==> src/rtl/operand_stack_if.sv <==
// Operand stack command/response bundle: the master issues op/data each cycle, and the
// slave reports its top-of-stack view and the result of the last op.
interface operand_stack_if #(
   parameter int unsigned WIDTH      = 32,
   parameter int unsigned DEPTH_LOG2 = 4
);
   logic [2:0]            op;
   logic [WIDTH-1:0]      data;
   logic [WIDTH-1:0]      tos;
   logic [WIDTH-1:0]      nos;
   logic [DEPTH_LOG2:0]   count;
   logic [1:0]            status;
   logic [1:0]            error;

   modport master (
      output op, data,
      input  tos, nos, count, status, error
   );

   modport slave (
      input  op, data,
      output tos, nos, count, status, error
   );
endinterface

==> src/rtl/operand_stack.sv <==
// Bounded LIFO operand stack with one op per cycle, two write ports for SWAP,
// and a non-sticky per-op error code. Only count and error are reset.
module operand_stack #(
   parameter int unsigned WIDTH      = 32,
   parameter int unsigned DEPTH_LOG2 = 4
) (
   input logic            clk,
   input logic            reset,
   operand_stack_if.slave bus
);
   localparam int unsigned Cap  = 2 ** DEPTH_LOG2;
   localparam int unsigned IdxW = (DEPTH_LOG2 > 0) ? DEPTH_LOG2 : 1;
   localparam logic [DEPTH_LOG2:0] CntZero = '0;
   localparam logic [DEPTH_LOG2:0] CntOne  = (DEPTH_LOG2 + 1)'(1);
   localparam logic [DEPTH_LOG2:0] CntTwo  = (DEPTH_LOG2 + 1)'(2);
   localparam logic [DEPTH_LOG2:0] CntCap  = (DEPTH_LOG2 + 1)'(Cap);

   typedef enum logic [2:0] {
      OpNop, OpPush, OpPop, OpReplace, OpDup, OpSwap, OpPop2Push, OpIllegal
   } op_e;

   typedef enum logic [1:0] {ErrNone, ErrUnderflow, ErrOverflow, ErrIllegal} err_e;

   logic [WIDTH-1:0]    mem [Cap];
   logic [DEPTH_LOG2:0] count_q, count_d;
   err_e                error_q, error_d;

   logic [IdxW-1:0]     top_idx, sec_idx, push_idx;
   logic [WIDTH-1:0]    top_val, sec_val;
   logic                is_empty, is_full, has_two;
   op_e                 op;

   logic                wa_en, wb_en;
   logic [IdxW-1:0]     wa_idx, wb_idx;
   logic [WIDTH-1:0]    wa_val, wb_val;

   assign op       = op_e'(bus.op);
   assign top_idx  = IdxW'(count_q - CntOne);
   assign sec_idx  = IdxW'(count_q - CntTwo);
   assign push_idx = IdxW'(count_q);
   assign top_val  = mem[top_idx];
   assign sec_val  = mem[sec_idx];
   assign is_empty = (count_q == CntZero);
   assign is_full  = (count_q == CntCap);
   assign has_two  = (count_q > CntOne);

   // Stale array entries above count are masked so they never reach the outputs.
   assign bus.tos    = is_empty ? '0 : top_val;
   assign bus.nos    = has_two ? sec_val : '0;
   assign bus.count  = count_q;
   assign bus.status = is_full ? 2'd2 : (is_empty ? 2'd1 : 2'd0);
   assign bus.error  = error_q;

   always_comb begin
      count_d = count_q;
      error_d = ErrNone;
      wa_en   = 1'b0;
      wa_idx  = top_idx;
      wa_val  = bus.data;
      wb_en   = 1'b0;
      wb_idx  = sec_idx;
      wb_val  = top_val;
      case (op)
         OpNop: ;
         OpPush: begin
            if (is_full) begin
               error_d = ErrOverflow;
            end else begin
               wa_en   = 1'b1;
               wa_idx  = push_idx;
               count_d = count_q + CntOne;
            end
         end
         OpPop: begin
            if (is_empty) error_d = ErrUnderflow;
            else          count_d = count_q - CntOne;
         end
         OpReplace: begin
            if (is_empty) error_d = ErrUnderflow;
            else          wa_en   = 1'b1;
         end
         OpDup: begin
            // Underflow outranks overflow, so the empty check comes first.
            if (is_empty) begin
               error_d = ErrUnderflow;
            end else if (is_full) begin
               error_d = ErrOverflow;
            end else begin
               wa_en   = 1'b1;
               wa_idx  = push_idx;
               wa_val  = top_val;
               count_d = count_q + CntOne;
            end
         end
         OpSwap: begin
            if (!has_two) begin
               error_d = ErrUnderflow;
            end else begin
               wa_en  = 1'b1;
               wa_val = sec_val;
               wb_en  = 1'b1;
            end
         end
         OpPop2Push: begin
            if (!has_two) begin
               error_d = ErrUnderflow;
            end else begin
               wb_en   = 1'b1;
               wb_val  = bus.data;
               count_d = count_q - CntOne;
            end
         end
         OpIllegal: error_d = ErrIllegal;
      endcase
   end

   always_ff @(posedge clk or posedge reset) begin
      if (reset) begin
         count_q <= CntZero;
         error_q <= ErrNone;
      end else begin
         count_q <= count_d;
         error_q <= error_d;
      end
   end

   always_ff @(posedge clk) begin
      if (!reset && wa_en) mem[wa_idx] <= wa_val;
      if (!reset && wb_en) mem[wb_idx] <= wb_val;
   end
endmodule

==> src/flat_wrapper.sv <==
// flat-port wrapper written by rule: the top's interface ports become plain ports
module operand_stack_flat 
#(
   parameter int unsigned WIDTH      = 32,
   parameter int unsigned DEPTH_LOG2 = 4
)
  (clk, reset, bus_op, bus_data, bus_tos, bus_nos, bus_count, bus_status, bus_error);
  operand_stack_if #(.WIDTH(WIDTH), .DEPTH_LOG2(DEPTH_LOG2)) bus_i ();
  input logic clk;
  input logic reset;
  input wire logic [$bits(bus_i.op)-1:0] bus_op;
  input wire logic [$bits(bus_i.data)-1:0] bus_data;
  output wire logic [$bits(bus_i.tos)-1:0] bus_tos;
  output wire logic [$bits(bus_i.nos)-1:0] bus_nos;
  output wire logic [$bits(bus_i.count)-1:0] bus_count;
  output wire logic [$bits(bus_i.status)-1:0] bus_status;
  output wire logic [$bits(bus_i.error)-1:0] bus_error;
  assign bus_i.op = bus_op;
  assign bus_i.data = bus_data;
  assign bus_tos = bus_i.tos;
  assign bus_nos = bus_i.nos;
  assign bus_count = bus_i.count;
  assign bus_status = bus_i.status;
  assign bus_error = bus_i.error;
  operand_stack #(.WIDTH(WIDTH), .DEPTH_LOG2(DEPTH_LOG2)) u_core (.clk(clk), .reset(reset), .bus(bus_i));
endmodule
==> config.mk <==
export PLATFORM = ihp-sg13g2
export DESIGN_NAME = operand_stack_flat
export DESIGN_NICKNAME = d
export VERILOG_FILES = /design/src/rtl/operand_stack_if.sv /design/src/rtl/operand_stack.sv /design/src/flat_wrapper.sv
export SDC_FILE = /design/constraint.sdc
export NUM_CORES = 1
export LEC_CHECK = 0
export ABC_AREA = 1
export BUFFER_PORTS_ARGS = -buffer_cell sg13g2_buf_1
export CORE_ASPECT_RATIO = 1.1
export CORE_UTILIZATION = 56
export DETAILED_ROUTE_END_ITERATION = 8
export GPL_TIMING_DRIVEN = 0
export PLACE_DENSITY = 0.8
export SYNTH_ARGS = -nofsm -noshare
export SYNTH_HDL_FRONTEND = slang
export SYNTH_SLANG_ARGS = --single-unit
==> constraint.sdc <==
create_clock -name clk -period 4 [get_ports clk]
set_input_delay 0.4 -clock clk [delete_from_list [all_inputs] [get_ports clk]]
set_output_delay 0.4 -clock clk [all_outputs]
set_load 0.05 [all_outputs]
==> results_dict.tcl <==
set metrics [dict create \
    use_metal3_pct 37.1 \
    worstSetupStartpointType "register" \
    synthTopCellsByArea "dfrbpq_1 (35%), nand2_1 (22%), nand3_1 (10%)" \
    setup-violations-final 0 \
    outcome "finished with violations" \
    hold_buffers 0 \
    floorplan.die_area_um2 157000 \
    synth_top_area_cell "dfrbpq_1" \
    max_buffers_root_to_sink 3 \
    clock_sink_count 519 \
    worst_setup_hold_path_clk_slew_ps 30 \
    finalCriticalPeriod_ps 3910 \
    timing.critical_path.arrival_ps 4130 \
    dp.final_hpwl_um 246000 \
    synth_area_um2 72900 \
    viasPerCell 6.75 \
    share_of_post_route_cells_with_drive_strength_above_1_pct 10.7 \
    die_y_um 413 \
    ant_nets 0 \
    critPathMaxFanout 8 \
    instances_no_fill 7144 \
    timing.hold.ws_ps 294 \
    yosysWarningCount 1 \
    pin_count_of_the_biggest_net_entering_global_routing 17 \
    grt_util_metal4_pct 12.9 \
    detail_route.wl_per_cell_um 41.9 \
    fill_cells 6965 \
    first_pass_iters 7 \
    final_max_slew_viol_count 0 \
    via_count 48300 \
    first_iter_violations 7083 \
    crit_required_ps 4220 \
    timing.max_slew.rel_slack_pct 74.3 \
    syn_area_per_cell_um2 12.1 \
    global_route.overflow_total 0 \
    rsz0062_at_grt "no" \
    place.gp.congestion 0.735 \
    clockRootBuffer "buf_16" \
    report.power.total_mw 36.2 \
    static-leakage-power_nw 3220 \
    worst_path_largest_cell_delay_ps 450 \
    timing.final.crit_share_pct 97.8 \
    grt_usage_pct 24.1 \
    grt_antenna_before_repair 1 \
    place.port_buffers 109 \
    netlist.area_leader.share_pct 34.9 \
    netlist_instances 6001 \
    post_route_drc_violation_count 0 \
    seq_area_frac_synth_pct 34.9 \
    fp-row-count 99 \
    cpMaxStageDelayCell "buf_1" \
    tapcell.inserted 0 \
    drv.max_cap_violation_count 0 \
    layout-area-overhead-vs-synth_pct 16.5 \
    grt_busiest_layer "Metal2" \
    cts_tree "built" \
    top_level_ports 110 \
    pre_cts_slack_ps 285 \
    hold_viol 0 \
    critical_path_endpoint_category "register" \
    placedCellCount 7045 \
    cts-buffers-inserted 82 \
    grt_use_metal2_pct 47.5 \
    cts-htree-levels 4 \
    final_net_count 7166 \
    postSynthRegisterBits 519 \
    pins_over_their_fanout_limit 2 \
    most_prevalent_standard_cell_on_the_critical_path "buf_1" \
    violated_checks "fanout limit" \
    wire_length_of_the_first_global_routing_pass_um 397000 \
    power_per_cell_area_nw_per_um2 426 \
    clk_latency_ps 350 \
    peakVddDrop_v 0.0187 \
    die-width_um 379 \
    core-area_um2 129000 \
    post_synth_num_cell_types 31 \
    timing_worst_setup_path_type "register to register" \
    max_clock_freq_mhz 256 \
    floorplan.initialDensity_pct 56.7 \
    hold_wc_path_type "register to register" \
    layout_setup_ws_ps 87.0 \
    cp_cell_sequence "buf_8 > buf_4 > buf_1 > nand2_1 > buf_2 > buf_8 > buf_1 > buf_4 > buf_1 > nor3_1 > buf_2 > inv_2 > buf_4 > buf_1 > buf_4 > buf_1 > nand3_1 > nand3_1" \
    timing.clock.skew_ps 9.01 \
    transition_time_of_the_tightest_slew_check_pin_ps 644 \
    tns_ps 0 \
    final_wirelength_um 299000 \
    grt_pass1_vias 42200 \
]
-- power by group --
group	total (mW)	internal (mW)	switching (mW)
combinational	19.6	6.36	13.3
clock	5.34	3.52	1.82
sequential	11.2	9.94	1.26
total	36.2	19.8	16.4
-- cells in the mapped netlist --
cell type and number:
nand3b_1 1, inv_2 40, a21oi_1 266, inv_4 9
buf_16 4, nor4_2 1, a221oi_1 1, nor2b_1 1
nand2_2 105, buf_1 60, nand3_1 831, a22oi_1 17
nor3_1 16, a21o_1 1, tiehi 1, nor3_2 5
o21ai_1 173, buf_8 181, nand4_1 2, nor2_1 703
xnor2_1 5, dfrbpq_1 519, a21oi_2 1, buf_4 165
nand2_1 2254, inv_8 6, nor2_2 15, inv_1 228
or4_1 1, nand2b_1 259, buf_2 130
-- state kept, by name, summed over array words and instances (netlist names) --
signal            cells
u_core.mem          512
u_core.bus.count      5
u_core.bus.error      2
-- layout make-up --
class | count | area (um2) | area share (%)
Inverter | 283 | 1740 | 2.05
Tie cell | 512 | 3720 | 4.38
Clock inverter | 1 | 5.44 | 0.00641
Antenna cell | 1 | 5.44 | 0.00641
Timing Repair Buffer | 533 | 3870 | 4.56
Multi-Input combinational cell | 4658 | 37200 | 43.9
Sequential cell | 519 | 25400 | 30.0
Buffer | 540 | 8460 | 9.97
Clock buffer | 97 | 4400 | 5.18
-- layout by cell type (no fill, tap or decap), types with 105 or more instances in the layout --
cell type	count
a21oi_1	266
buf_1	591
buf_2	132
buf_4	165
buf_8	181
dfrbpq_1	519
inv_1	229
nand2_1	2254
nand2_2	105
nand2b_1	259
nand3_1	831
nor2_1	703
o21ai_1	173
tiehi	512
-- critical path: cells and delay by family (launching register included) --
| family | cells | cell delay [ps] |
|---|---|---|
| buffers and inverters | 14 | 3080 |
| AND/OR/NAND/NOR | 4 | 510 |
| flip-flops | 1 | 180 |
-- stage by stage --
| stage | area (um2) | utilization, % |
|---|---|---|
| floorplan | 76600 | - |
| global placement | 77400 | 60.2 |
| detailed placement | 80500 | 62.6 |
| CTS | 84900 | 66.0 |
| global route | 84900 | 66.0 |
| finish | 84900 | 66.0 |
-- cells by family (layout without fill, tap and decap cells) --
| logic type | after synthesis | in the layout | share of synthesized area [%] |
|---|---|---|---|
| simple gates | 4194 | 4194 | 45.2 |
| buf+inv | 823 | 1454 | 14.0 |
| flops | 519 | 519 | 34.9 |
| compound gates | 459 | 459 | 5.78 |
| xor+xnor | 5 | 5 | 0.0996 |
| other cells | 1 | 513 | 0.00996 |
-- layer usage --
layer	wire, um	vias up	share of wire (%)
Metal1	-	21000	-
Metal2	101000	21600	34
Metal4	68100	635	23
Metal3	123000	5044	41
Metal5	6630	-	2.2
-- worst paths after layout --
| check | from | end | slack (ps) | cells after the start |
|---|---|---|---|---|
| max | u_core.bus.count[0] | u_core.mem[7][28] | 90 | 18 |
| max in group asynchronous | reset | u_core.bus.error[1] | 3470 | 2 |
| max reg2reg | u_core.bus.count[0] | u_core.mem[7][28] | 90 | 18 |
| min reg2reg | u_core.mem[13][24] | u_core.mem[13][24] | 290 | 2 |
| min | u_core.mem[13][24] | u_core.mem[13][24] | 290 | 2 |
| min in group asynchronous | reset | u_core.bus.count[0] | 510 | 2 |
-- timing repair --
action / 4_1_cts / 5_1_grt
setup buffers: 0 / 0
endpoints found under the setup margin: 0 / 5
gates resized for setup: 0 / 2
(Power assumes the default switching activity.)
